===== src/rtl/mem_port_responder.sv =====
// mem_port_responder
//
// Memory-side responder for the multicycle TSC CPU control path. The control
// unit raises a level read (fetch / LWD) or write (SWD) request and holds it;
// this block runs a fixed-latency access on an external synchronous memory
// and answers with a one-cycle o_ready pulse (plus read data for reads).
//
// Ports:
//   clk        system clock, rising edge
//   reset_n    asynchronous active-low reset
//   i_read     read request, held by the CPU until o_ready
//   i_write    write request, held by the CPU until o_ready (wins over i_read)
//   i_addr     request address
//   i_wdata    write data
//   o_rdata    read data, valid with o_ready and held afterwards
//   o_ready    one-cycle completion pulse
//   o_busy     high whenever the FSM is not IDLE
//   mem_addr   registered memory address
//   mem_read   registered memory read strobe
//   mem_write  registered memory write strobe
//   mem_wdata  registered memory write data
//   mem_rdata  memory read data, valid on the final access cycle
//
// Optional feature (macro MEM_RBUF_EN): a single-entry read buffer holding the
// last read address, its data and a valid bit. A read hit answers directly
// from the buffer with o_ready in the cycle after the request edge and no
// memory strobe. Without the macro every read takes the full LATENCY path.

module mem_port_responder #(
  parameter int WORD_SIZE = 16,
  parameter int LATENCY   = 2,
  parameter int CNT_W     = 4
) (
  input  logic                 clk,
  input  logic                 reset_n,
  input  logic                 i_read,
  input  logic                 i_write,
  input  logic [WORD_SIZE-1:0] i_addr,
  input  logic [WORD_SIZE-1:0] i_wdata,
  output logic [WORD_SIZE-1:0] o_rdata,
  output logic                 o_ready,
  output logic                 o_busy,
  output logic [WORD_SIZE-1:0] mem_addr,
  output logic                 mem_read,
  output logic                 mem_write,
  output logic [WORD_SIZE-1:0] mem_wdata,
  input  logic [WORD_SIZE-1:0] mem_rdata
);

  typedef enum logic [1:0] {
    IDLE   = 2'd0,
    ACCESS = 2'd1,
    RESP   = 2'd2
  } state_t;

  localparam logic [CNT_W-1:0] CNT_LOAD = CNT_W'(LATENCY - 1);
  localparam logic [CNT_W-1:0] CNT_ONE  = CNT_W'(1);

  state_t               state_q;
  logic [CNT_W-1:0]     cnt_q;
  logic [WORD_SIZE-1:0] rdata_q;
  logic                 ready_q;
  logic [WORD_SIZE-1:0] memAddr_q;
  logic [WORD_SIZE-1:0] memWdata_q;
  logic                 memRead_q;
  logic                 memWrite_q;
  logic                 bufHit;
  logic [WORD_SIZE-1:0] bufRdata;
  logic                 accessDone;

  // The last access cycle is the one where the wait counter has run out.
  assign accessDone = (state_q == ACCESS) && (cnt_q == '0);

`ifdef MEM_RBUF_EN
  logic                 bufValid_q;
  logic [WORD_SIZE-1:0] bufTag_q;
  logic [WORD_SIZE-1:0] bufData_q;

  assign bufHit   = bufValid_q && (i_addr == bufTag_q);
  assign bufRdata = bufData_q;

  // Completed memory reads refill the buffer; a completed write to the tagged
  // address keeps the buffered copy coherent with memory.
  always_ff @(posedge clk or negedge reset_n) begin
    if (!reset_n) begin
      bufValid_q <= 1'b0;
      bufTag_q   <= '0;
      bufData_q  <= '0;
    end else if (accessDone) begin
      if (memRead_q) begin
        bufValid_q <= 1'b1;
        bufTag_q   <= memAddr_q;
        bufData_q  <= mem_rdata;
      end else if (memWrite_q && bufValid_q && (memAddr_q == bufTag_q)) begin
        bufData_q  <= memWdata_q;
      end
    end
  end
`else
  assign bufHit   = 1'b0;
  assign bufRdata = '0;
`endif

  // Main FSM. All outputs are registered here, so the asynchronous reset drops
  // the memory strobes immediately and discards any pending access.
  always_ff @(posedge clk or negedge reset_n) begin
    if (!reset_n) begin
      state_q    <= IDLE;
      cnt_q      <= '0;
      rdata_q    <= '0;
      ready_q    <= 1'b0;
      memAddr_q  <= '0;
      memWdata_q <= '0;
      memRead_q  <= 1'b0;
      memWrite_q <= 1'b0;
    end else begin
      ready_q <= 1'b0;
      case (state_q)
        IDLE: begin
          if (i_write) begin
            memAddr_q  <= i_addr;
            memWdata_q <= i_wdata;
            memWrite_q <= 1'b1;
            cnt_q      <= CNT_LOAD;
            state_q    <= ACCESS;
          end else if (i_read && bufHit) begin
            rdata_q <= bufRdata;
            ready_q <= 1'b1;
            state_q <= RESP;
          end else if (i_read) begin
            memAddr_q  <= i_addr;
            memWdata_q <= i_wdata;
            memRead_q  <= 1'b1;
            cnt_q      <= CNT_LOAD;
            state_q    <= ACCESS;
          end
        end
        ACCESS: begin
          if (cnt_q != '0) begin
            cnt_q <= cnt_q - CNT_ONE;
          end else begin
            if (memRead_q) begin
              rdata_q <= mem_rdata;
            end
            memRead_q  <= 1'b0;
            memWrite_q <= 1'b0;
            ready_q    <= 1'b1;
            state_q    <= RESP;
          end
        end
        RESP: begin
          state_q <= IDLE;
        end
        default: begin
          state_q <= IDLE;
        end
      endcase
    end
  end

  assign o_rdata   = rdata_q;
  assign o_ready   = ready_q;
  assign o_busy    = (state_q != IDLE);
  assign mem_addr  = memAddr_q;
  assign mem_read  = memRead_q;
  assign mem_write = memWrite_q;
  assign mem_wdata = memWdata_q;

endmodule

===== config.mk =====
export PLATFORM = ihp-sg13g2
export DESIGN_NAME = mem_port_responder
export DESIGN_NICKNAME = d
export VERILOG_FILES = /design/src/rtl/mem_port_responder.sv
export SDC_FILE = /design/constraint.sdc
export NUM_CORES = 1
export LEC_CHECK = 0
export ABC_AREA = 0
export BUFFER_PORTS_ARGS = -buffer_cell sg13g2_buf_2
export CAP_MARGIN = 30
export CORE_ASPECT_RATIO = 0.7
export CORE_MARGIN = 25
export CORE_UTILIZATION = 52
export DETAILED_ROUTE_END_ITERATION = 7
export PLACE_DENSITY = 0.87
export SLEW_MARGIN = 20
export SYNTH_ARGS = -nofsm -noshare
export SYNTH_HDL_FRONTEND = slang
export SYNTH_SLANG_ARGS = --single-unit

===== constraint.sdc =====
create_clock -name clk -period 2.5 [get_ports clk]
set_clock_uncertainty 0.1 [all_clocks]
set_input_delay 0.5 -clock clk [delete_from_list [all_inputs] [get_ports clk]]
set_output_delay 0.5 -clock clk [all_outputs]
set_load 0.005 [all_outputs]

==> results of run 1 <==
-- area by class of cell --
| cell class | count | area (sq um) | area share |
|---|---|---|---|
| Sequential cell | 57 | 2790 | 0.511 |
| Clock inverter | 7 | 38.1 | 0.00698 |
| Clock buffer | 17 | 392 | 0.0718 |
| Multi-Input combinational cell | 80 | 1180 | 0.217 |
| Timing Repair Buffer | 117 | 1040 | 0.190 |
| Inverter | 3 | 16.3 | 0.00299 |
-- tightest hold or removal path: cells and delay by family (launching register included) --
family | cells | cell delay, ns
and+or+nand+nor | 1 | 0.03
buffers and inverters | 1 | 0.04
DFF | 1 | 0.20
-- how the worst max path moves through the flow --
stage          slack (ns)                  from                  endpoint  depth (start not counted)
3_3_place_gp         0.83               i_write  mem_addr[10]$_DFFE_PN0P_                          6
6_report             1.02  cnt_q[0]$_DFFE_PN0P_   o_rdata[14]$_DFFE_PN0P_                          6
5_1_grt              0.91  cnt_q[0]$_DFFE_PN0P_   o_rdata[14]$_DFFE_PN0P_                          6
3_5_place_dp         0.79               i_write   mem_addr[4]$_DFFE_PN0P_                          6
4_1_cts              1.01  cnt_q[0]$_DFFE_PN0P_   o_rdata[14]$_DFFE_PN0P_                          6
2_1_floorplan        1.15               i_write   mem_addr[0]$_DFFE_PN0P_                          5
-- through the flow --
step	hold slack, ns	setup slack, ns
finish	0.213	1.02
global route	0.228	0.907
CTS	0.211	1.01
detailed placement	0.202	0.793
global placement	0.195	0.829
floorplan	0.183	1.15
-- state kept, by name, summed over array words and instances, names as in the netlist --
name       cells
mem_wdata     16
o_ready        1
o_rdata       16
mem_addr      16
mem_write      1
state_q        2
cnt_q          4
mem_read       1
-- power groups by stage --
stage | clock (mW) | combinational [mW] | sequential, mW
detailed placement | 0 | 1.00 | 2.03
CTS | 0.759 | 1.01 | 2.02
finish | 0.750 | 0.984 | 2.01
floorplan | 0 | 0.527 | 2.00
global placement | 0 | 0.977 | 2.02
global route | 0.802 | 1.09 | 2.05
-- Yosys cell counts --
| cell type | number |
|---|---|
| nor2b_1 | 2 |
| buf_2 | 3 |
| mux2_1 | 42 |
| mux2_2 | 6 |
| nor2_1 | 5 |
| and2_1 | 1 |
| o21ai_1 | 5 |
| and2_2 | 1 |
| or2_2 | 1 |
| nand3_1 | 6 |
| nand2b_1 | 2 |
| nor4_2 | 1 |
| nand2_2 | 1 |
| or2_1 | 1 |
| dfrbpq_1 | 57 |
| nand2_1 | 1 |
| nor3_1 | 2 |
| a22oi_1 | 1 |
| buf_1 | 1 |
| buf_8 | 1 |
| a21oi_1 | 1 |
| nor2b_2 | 1 |
| inv_1 | 3 |
-- logic make-up after synthesis --
logic type / after synthesis / synth area share
compound gates: 7 / 0.0161
buf+inv: 8 / 0.0184
flops: 57 / 0.689
mux: 48 / 0.218
simple gates: 25 / 0.0587
-- per-layer routing --
metal,vias up,track usage,share of wire
Metal2,712,0.163,0.55
Metal3,12,0.102,0.44
Metal4,0,0,0.0043
Metal1,828,-,-
Metal5,-,0,0
==> summary.txt, run 1 <==
Drt
  – Metal4 WL: 39 um
  – Vias: 1,552
  – DRT Metal2 WL: 4.97 mm
  – TritonRoute pass-1 iters: 4
  – DRC errors left: 0
  – WL/cell: 32.1 um
  – Initial DRC Count: 56
  – Final Routed Wirelength: 9.03 mm
  – Metal3 WL post-DR: 4.02 mm
  – Antenna viol nets, final: 0
  – Via-to-Cell Ratio: 5.52

Clock network
  – Max Root-Sink Buffers: 2
  – Worst-Skew Late Latency: 0.33 ns
  – Worst-path clk slew: 0.03 ns
  – PostCTS Resize Cnt: 0
  – CTS Root Cell: buf_4
  – Clk sink count: 57
  – H-tree level count: 4
  – TritonCTS buffer count: 17
  – TritonCTS clock tree: done
  – Hold_buf cts: 0
  – Post CTS Setup Buffer Count: 0

Yosys
  – Leading post-synthesis cells by cell area: dfrbpq_1, mux2_1, mux2_2
  – Net Count, Synth: 197
  – Cell taking the most area after synthesis: dfrbpq_1
  – Top-area cell type share of the netlist area: 0.689
  – Post-Syn Area: 0.00405 sq mm
  – Yosys synthesis warning count: 1
  – Post-synth cell types: 23
  – FF+latch count, synth: 57
  – Avg Cell Area, Syn: 27.9 sq um
  – Sequential share of the synthesized area: 0.689
  – Post-Synthesis Cells: 145

STA
  – Fmax: 0.676 GHz
  – Slew Limit Fails: 0
  – RSZ-0062 raised after global routing: no
  – Max-fanout violation count: 1
  – Period minus WS final: 1.48 ns
  – Max-slew headroom: 0.905
  – Setup tns final: 0 ns
  – Hold Fails Final Rpt: 0
  – Tcrit/Tclk final: 0.592
  – Tightest Pin Transition: 0.237 ns
  – Final setup violation count: 0

Die
  – Height of the die: 124 um
  – Die area: 0.0193 sq mm
  – # Taps: 0
  – Cell Rows: 19
  – Core Area: 0.00752 sq mm
  – DIE WIDTH: 156 um
  – Initial Util: 0.539
  – Ports: 104

Global route
  – Global-route wire length before repair: 13.2 mm
  – Gr usage total: 0.0648
  – Grt total ovfl: 0
  – Largest net degree at the start of global routing: 17
  – Vias in the first global route: 1,737
  – Initial antenna violation count: 0

Min path
  – Hold path cells: 2
  – Worst hold start: cnt_q[3]$_DFFE_PN0P_
  – Hold Crit Class: flip-flop to flip-flop
  – Hold EP: cnt_q[3]$_DFFE_PN0P_

Run status
  – Status: finished, violations left
  – Failing checks: fanout limit

Setup path
  – Worst path top cell family by delay: simple AND/OR/NAND/NOR gates
  – Crit-path max cell delay: 0.22 ns
  – Buf/Inv on CP: 2
  – CP Cell Sequence: nor4_2, and2_2, nand2_2, buf_1, buf_1, mux2_1
  – FF-to-FF End: o_rdata[14]$_DFFE_PN0P_
  – Cells on worst reg2reg path: 6
  – Slack of the worst reg-to-reg path: 1.02 ns
  – Worst R2R Start: cnt_q[0]$_DFFE_PN0P_
  – CP Capture Type: flip-flop
  – Crit path max fanout: 8
  – Worst EP arrival: 1.59 ns
  – Crit-path most repeated cell: buf_1
  – Critical path class: flip-flop to flip-flop
  – Critical-path top delay cell: dfrbpq_1
  – Critical Path RT: 2.61 ns
  – CP Launch Type: flip-flop

Finish
  – # diodes: 0
  – Layout Utilization: 0.727
  – Cell Count, Final, Fillers Out: 281
  – Area grow syn2layout: 34.8%
  – Most frequent cells in the layout: buf_2, dfrbpq_1, mux2_1
  – Fraction of layout cells with a size suffix above 1: 0.470
  – Leading cell type in the layout, fill and taps excluded: buf_2
  – Final #Nets: 328
  – Post-route cell area: 0.00546 sq mm
  – Fillers: 328

Placed design
  – Placed cell areas: 0.00503 sq mm
  – IO buf count: 103
  – GP Congestion: 0.599
  – Placed insts: 257
  – Dpl hpwl: 7.43 mm

Pwr
  – Clk pwr share: 0.200
  – Switch Pwr: 0.801 mW
  – Internal Pwr Total: 2.95 mW
  – PD cells: 687 mW/mm^2
  – Total power: 3.75 mW
  – Leakage: 174 nW
  – Sequential share of power: 0.537
  – Peak VDD IR: 4.77 mV
  – Combinational fraction of design power: 0.263
  – Sw Share: 0.214

Job
  – Number of max-cap violations: 0
(Power assumes the default switching activity.)
==> inputs of run 2 (changes only) <==
--- a/config.mk
+++ b/config.mk
@@ -10,9 +10,9 @@
 export CAP_MARGIN = 30
 export CORE_ASPECT_RATIO = 0.7
 export CORE_MARGIN = 25
-export CORE_UTILIZATION = 52
+export CORE_UTILIZATION = 48
 export DETAILED_ROUTE_END_ITERATION = 7
-export PLACE_DENSITY = 0.87
+export PLACE_DENSITY = 0.81
 export SLEW_MARGIN = 20
 export SYNTH_ARGS = -nofsm -noshare
 export SYNTH_HDL_FRONTEND = slang
==> constraint.sdc (replaced) <==
create_clock -name clk -period 1.4 [get_ports clk]
set_clock_uncertainty 0.1 [all_clocks]
set_input_delay 0.28 -clock clk [delete_from_list [all_inputs] [get_ports clk]]
set_output_delay 0.28 -clock clk [all_outputs]
set_load 0.005 [all_outputs]
==> run 2 against run 1 <==
The flow still finishes with violations (fanout limit). Critical path depth fell by 2. Routed wire length fell by 1.2%. Sequential cell count did not move. Count of clock-buffer cells in the layout did not move. Power rose by 80%. Combinational power rose by 84%. Design area rose by 1.2%. Register-to-register slack got worse by 0.83 ns. Setup slack got worse by 0.85 ns. Sequential share of layout area fell by 0.60 points. Via count rose by 0.71%. Non-clock buffer count rose by 7. Critical path type is now flip-flop to output port.
==> summary.txt, run 2 (synthesized netlist as in run 1, its figures left out) <==
Finish
  – # diodes: 0 (unchanged)
  – Area grow syn2layout: 36.4% (was 34.8%)
  – Most frequent cells in the layout: buf_2, dfrbpq_1, mux2_1 (unchanged)
  – Cell Count, Final, Fillers Out: 288 (was 281)
  – Leading cell type in the layout, fill and taps excluded: buf_2 (unchanged)
  – Final #Nets: 335 (was 328)
  – Fraction of layout cells with a size suffix above 1: 0.476 (was 0.470)

Run status
  – Status: finished, violations left (unchanged)
  – Failing checks: fanout limit (unchanged)

Die
  – Cell Rows: 19 (unchanged)
  – # Taps: 0 (unchanged)
  – Height of the die: 127 um (was 124 um)
  – Die area: 0.0203 sq mm (was 0.0193 sq mm)
  – DIE WIDTH: 160 um (was 156 um)
  – Initial Util: 0.518 (was 0.539)
  – Ports: 104 (unchanged)
  – Core Area: 0.00783 sq mm (was 0.00752 sq mm)

STA
  – Final setup violation count: 0 (unchanged)
  – Tightest Pin Transition: 0.228 ns (was 0.237 ns)
  – Period minus WS final: 1.23 ns
  – Max-slew headroom: 0.909 (was 0.905)
  – RSZ-0062 raised after global routing: no (unchanged)
  – Tcrit/Tclk final: 0.881
  – Hold Fails Final Rpt: 0 (unchanged)
  – Slew Limit Fails: 0 (unchanged)
  – Setup tns final: 0 ns (unchanged)
  – Max-fanout violation count: 1 (unchanged)
  – Fmax: 0.811 GHz

Drt
  – DR top layer: Metal4 (unchanged)
  – Initial DRC Count: 71 (was 56)
  – DRT Metal2 WL: 4.02 mm (was 4.97 mm)
  – Vias: 1,563 (was 1,552)
  – TritonRoute pass-1 iters: 4 (unchanged)
  – Metal4 WL: 26 um (was 39 um)
  – WL/cell: 31.0 um (was 32.1 um)
  – DRC errors left: 0 (unchanged)
  – Via-to-Cell Ratio: 5.43 (was 5.52)
  – Antenna viol nets, final: 0 (unchanged)
  – Final Routed Wirelength: 8.92 mm (was 9.03 mm)
  – Metal3 WL post-DR: 4.88 mm (was 4.02 mm)

Setup path
  – Cells on worst reg2reg path: 5 (was 6)
  – Slack of the worst reg-to-reg path: 0.19 ns (was 1.02 ns)
  – Worst R2R Start: cnt_q[0]$_DFFE_PN0P_ (unchanged)
  – Crit path from: state_q[0]$_DFFE_PN0P_ (was cnt_q[0]$_DFFE_PN0P_)
  – Crit path max fanout: 4 (was 8)
  – Critical Path RT: 1.02 ns (was 2.61 ns)
  – CP Launch Type: flip-flop (unchanged)
  – Worst EP arrival: 0.85 ns (was 1.59 ns)
  – Critical path class: flip-flop to output port (was flip-flop to flip-flop)
  – Worst setup path endpoint: o_busy (was o_rdata[14]$_DFFE_PN0P_)
  – CP Capture Type: output port (was flip-flop)
  – FF-to-FF End: o_rdata[4]$_DFFE_PN0P_ (was o_rdata[14]$_DFFE_PN0P_)

Pwr
  – Peak VDD IR: 12.3 mV (was 4.77 mV)
  – Leakage: 189 nW (was 174 nW)
  – PD cells: 1220 mW/mm^2 (was 687 mW/mm^2)

Clock network
  – Max Root-Sink Buffers: 2 (unchanged)
  – TritonCTS buffer count: 17 (unchanged)
  – CTS Root Cell: buf_4 (unchanged)
  – Post CTS Setup Buffer Count: 0 (unchanged)
  – TritonCTS clock tree: done (unchanged)
  – Hold_buf cts: 0 (unchanged)
  – H-tree level count: 4 (unchanged)
  – Worst-path clk slew: 0.03 ns (about the same)
  – Clk sink count: 57 (unchanged)
  – Worst-Skew Late Latency: 0.32 ns (was 0.33 ns)
  – PostCTS Resize Cnt: 0 (unchanged)

Global route
  – Grt total ovfl: 0 (unchanged)
  – Global-route wire length before repair: 13.1 mm (was 13.2 mm)
  – Gr usage total: 0.0618 (was 0.0648)
  – Initial antenna violation count: 0 (unchanged)
  – Vias in the first global route: 1,820 (was 1,737)
  – Largest net degree at the start of global routing: 17 (unchanged)

Placed design
  – GP Congestion: 0.588 (was 0.599)
  – IO buf count: 103 (unchanged)
  – Placed insts: 264 (was 257)
  – Dpl hpwl: 7.44 mm (was 7.43 mm)

Min path
  – Hold Crit Class: primary input to flip-flop (was flip-flop to flip-flop)

Job
  – Number of max-cap violations: 0 (unchanged)
==> run 2: changes by cell type in the layout (fill, tap and decap cells not counted), sizes merged <==
cell,delta
buf,+7
==> run 2: critical path, stage by stage (launching register included) <==
cell	delay (ns)
dfrbpq_1	0.19
nor2_1	0.11
buf_1	0.13
inv_1	0.04
buf_2	0.07
==> run 2: worst min-delay path by stage <==
stage,endpoint,cells past startpoint,startpoint
CTS,o_rdata[5]$_DFFE_PN0P_,2,mem_rdata[5]
floorplan,cnt_q[3]$_DFFE_PN0P_,2,cnt_q[3]$_DFFE_PN0P_
global placement,mem_write$_DFFE_PN0P_,2,mem_write$_DFFE_PN0P_
global route,mem_wdata[1]$_DFFE_PN0P_,2,i_wdata[1]
detailed placement,mem_write$_DFFE_PN0P_,2,mem_write$_DFFE_PN0P_
finish,mem_write$_DFFE_PN0P_,3,i_write
==> run 2: power by group <==
group / internal (mW) / total, mW / switching [mW]
Sequential: 3.31 / 3.59 / 0.280
Clock: 0.873 / 1.33 / 0.458
Combinational: 1.11 / 1.81 / 0.698
==> run 2: layout make-up <==
class                   instances  area, sq um
fillers                       347         2300
multi-input cells              80         1180
inverters                       3         16.3
flip-flops and latches         57         2790
clock inverters                 7         38.1
repair buffers                124         1100
clock buffers                  17          392
==> run 2: metrics by stage <==
step | utilization | hold slack [ns] | power, mW | worst slack (ns) | instance area (sq um)
floorplan | - | 0.183 | 4.51 | 0.267 | 4050
global placement | 0.651 | 0.195 | 5.40 | 0.222 | 5100
detailed placement | 0.651 | 0.201 | 5.44 | 0.190 | 5100
CTS | 0.706 | 0.0323 | 6.80 | 0.147 | 5530
global route | 0.706 | 0.0193 | 7.07 | 0.0597 | 5530
finish | 0.706 | 0.0401 | 6.73 | 0.166 | 5530
==> run 2: routing by layer <==
layer / global-route usage / up-vias
Metal2: 0.127 / 718
Metal1: - / 838
Metal3: 0.120 / 7
Metal4: 0 / 0
Metal5: 0 / -
==> inputs of run 3 (changes only) <==
--- a/config.mk
+++ b/config.mk
@@ -6,13 +6,15 @@
 export NUM_CORES = 1
 export LEC_CHECK = 0
 export ABC_AREA = 0
-export BUFFER_PORTS_ARGS = -buffer_cell sg13g2_buf_2
+export BUFFER_PORTS_ARGS = -buffer_cell sg13g2_buf_4
 export CAP_MARGIN = 30
 export CORE_ASPECT_RATIO = 0.7
 export CORE_MARGIN = 25
 export CORE_UTILIZATION = 48
+export CTS_CLUSTER_DIAMETER = 60
 export DETAILED_ROUTE_END_ITERATION = 7
 export PLACE_DENSITY = 0.81
+export SETUP_SLACK_MARGIN = 0.05
 export SLEW_MARGIN = 20
 export SYNTH_ARGS = -nofsm -noshare
 export SYNTH_HDL_FRONTEND = slang
==> run 3 against run 2 <==
The run still ends with fanout limit unresolved. Critical path type unchanged. Largest cell class unchanged. First-iteration DRC count decreased by 2.8%. Global-route usage increased by 0.35 points. Design area increased by 10%.
==> summary.txt, run 3 (synthesized netlist as in run 1, its figures left out) <==
Run status
  – Status: finished, violations left (unchanged)
  – Failing checks: fanout limit (unchanged)

Placed design
  – Dpl hpwl: 7.90 mm (was 7.44 mm)
  – IO buf count: 103 (unchanged)
  – Place WS: 0.171 ns (was 0.190 ns)
  – Placed cell areas: 0.00567 sq mm (was 0.00510 sq mm)
  – GP Congestion: 0.572 (was 0.588)

Drt
  – Metal3 WL post-DR: 5.02 mm (was 4.88 mm)
  – DR top layer: Metal4 (unchanged)
  – TritonRoute pass-1 iters: 4 (unchanged)
  – Initial DRC Count: 69 (was 71)
  – Vias: 1,543 (was 1,563)
  – Via-to-Cell Ratio: 5.40 (was 5.43)
  – DRT Metal2 WL: 4.51 mm (was 4.02 mm)
  – Metal4 WL: 8 um (was 26 um)
  – Final Routed Wirelength: 9.54 mm (was 8.92 mm)
  – DRC errors left: 0 (unchanged)
  – WL/cell: 33.4 um (was 31.0 um)
  – Antenna viol nets, final: 0 (unchanged)

Setup path
  – Worst setup path endpoint: o_busy (unchanged)
  – Slack of the worst reg-to-reg path: 0.16 ns (was 0.19 ns)
  – Critical Path RT: 1.02 ns (about the same)
  – CP Capture Type: output port (unchanged)
  – CP Cell Sequence: nor2_1, inv_1, buf_4 (was nor2_1, buf_1, inv_1, buf_2)
  – Crit-path max cell delay: 0.20 ns (was 0.19 ns)
  – CP Launch Type: flip-flop (unchanged)
  – Worst EP arrival: 0.87 ns (was 0.85 ns)
  – Critical-path top delay cell: nor2_1 (was dfrbpq_1)
  – FF-to-FF End: o_rdata[5]$_DFFE_PN0P_ (was o_rdata[4]$_DFFE_PN0P_)
  – Crit path max fanout: 5 (was 4)
  – Cells on worst reg2reg path: 5 (unchanged)
  – Worst path depth: 3 (was 4)
  – Worst R2R Start: cnt_q[0]$_DFFE_PN0P_ (unchanged)
  – Critical path class: flip-flop to output port (unchanged)
  – Worst path top cell family by delay: simple AND/OR/NAND/NOR gates (was buffers and inverters)
  – Crit path from: state_q[0]$_DFFE_PN0P_ (unchanged)
  – Buf/Inv on CP: 2 (was 3)

Global route
  – Vias in the first global route: 1,738 (was 1,820)
  – Gr usage total: 0.0653 (was 0.0618)
  – Global-route wire length before repair: 13.9 mm (was 13.1 mm)
  – Largest net degree at the start of global routing: 17 (unchanged)
  – Initial antenna violation count: 0 (unchanged)
  – Grt total ovfl: 0 (unchanged)

Pwr
  – Peak VDD IR: 8.97 mV (was 12.3 mV)
  – Leakage: 168 nW (was 189 nW)
  – PD cells: 1170 mW/mm^2 (was 1220 mW/mm^2)

Clock network
  – Clk sink count: 57 (unchanged)
  – Worst-path clk slew: 0.03 ns (about the same)
  – Hold_buf cts: 0 (unchanged)
  – Worst-Skew Late Latency: 0.32 ns (about the same)
  – PostCTS Resize Cnt: 0 (unchanged)
  – TritonCTS clock tree: done (unchanged)
  – H-tree level count: 4 (unchanged)
  – Max Root-Sink Buffers: 2 (unchanged)
  – TritonCTS buffer count: 17 (unchanged)
  – Post CTS Setup Buffer Count: 0 (unchanged)
  – CTS Root Cell: buf_4 (unchanged)

Die
  – Core Area: 0.00783 sq mm (unchanged)
  – Cell Rows: 19 (unchanged)
  – Die area: 0.0203 sq mm (unchanged)
  – Ports: 104 (unchanged)
  – # Taps: 0 (unchanged)
  – Initial Util: 0.518 (unchanged)
  – Height of the die: 127 um (unchanged)
  – DIE WIDTH: 160 um (unchanged)

Min path
  – Worst hold start: i_write (unchanged)
  – Hold Crit Class: primary input to flip-flop (unchanged)

Finish
  – Fillers: 312 (was 347)
  – Final #Nets: 333 (was 335)
  – # diodes: 0 (unchanged)
  – Post-route cell area: 0.00610 sq mm (was 0.00553 sq mm)
  – Area grow syn2layout: 50.5% (was 36.4%)
  – Fraction of layout cells with a size suffix above 1: 0.486 (was 0.476)
  – Leading cell type in the layout, fill and taps excluded: buf_4 (was buf_2)
  – Most frequent cells in the layout: buf_4, dfrbpq_1, mux2_1 (was buf_2, dfrbpq_1, mux2_1)

STA
  – Period minus WS final: 1.25 ns (was 1.23 ns)
  – Hold Fails Final Rpt: 0 (unchanged)
  – Fin worst setup slack: 0.154 ns (was 0.166 ns)
  – Max-fanout violation count: 1 (unchanged)
  – Max-slew headroom: 0.907 (was 0.909)
  – Final setup violation count: 0 (unchanged)
  – Tightest Pin Transition: 0.232 ns (was 0.228 ns)
  – Setup tns final: 0 ns (unchanged)
  – Fmax: 0.802 GHz (was 0.811 GHz)
  – RSZ-0062 raised after global routing: no (unchanged)
  – Tcrit/Tclk final: 0.890 (was 0.881)
  – Slew Limit Fails: 0 (unchanged)

Job
  – Number of max-cap violations: 0 (unchanged)
==> run 3: cell types whose count changed in the layout (fill, tap and decap cells not counted) <==
cell and change:
buf_1 -4, buf_2 -103, buf_4 +104, buf_8 +1
==> run 3: routing by layer <==
layer	GRT usage	vias to the layer above
Metal1	-	834
Metal2	0.139	705
Metal3	0.123	4
Metal4	0	0
Metal5	0	-
==> run 3: worst reg2reg max path, stage delays in order (launching register included) <==
cell and delay, ns:
dfrbpq_1 0.22, nor4_2 0.21, and2_2 0.18, nand2_2 0.13, buf_4 0.14, mux2_1 0.15
==> run 3: metrics by stage <==
step	cells	util	power, mW	hold slack, ns
6_report	286	0.779	7.15	0.0364
5_1_grt	286	0.779	7.49	0.0115
4_1_cts	286	0.779	7.22	0.0328
3_5_place_dp	262	0.724	5.85	0.199
3_3_place_gp	262	0.724	5.79	0.196
2_1_floorplan	145	-	4.51	0.183
==> run 3: final cells by class <==
class,count,area (sq um),share of cell area
Sequential cell,57,2790,0.458
Clock inverter,7,38.1,0.00625
Timing Repair Buffer,122,1670,0.274
Inverter,3,16.3,0.00268
Multi-Input combinational cell,80,1180,0.194
Clock buffer,17,392,0.0643
==> run 3: worst min-delay path by stage <==
stage,to,slack (ns),cells past startpoint
global route,mem_addr[13]$_DFFE_PN0P_,0.01,2
CTS,mem_write$_DFFE_PN0P_,0.03,3
detailed placement,mem_write$_DFFE_PN0P_,0.20,2
global placement,mem_write$_DFFE_PN0P_,0.20,2
finish,mem_write$_DFFE_PN0P_,0.04,3
floorplan,cnt_q[3]$_DFFE_PN0P_,0.18,2
==> run 3: where the power goes <==
| group | switching, mW | internal [mW] |
|---|---|---|
| logic | 0.709 | 1.47 |
| clock network | 0.470 | 0.872 |
| registers | 0.321 | 3.31 |
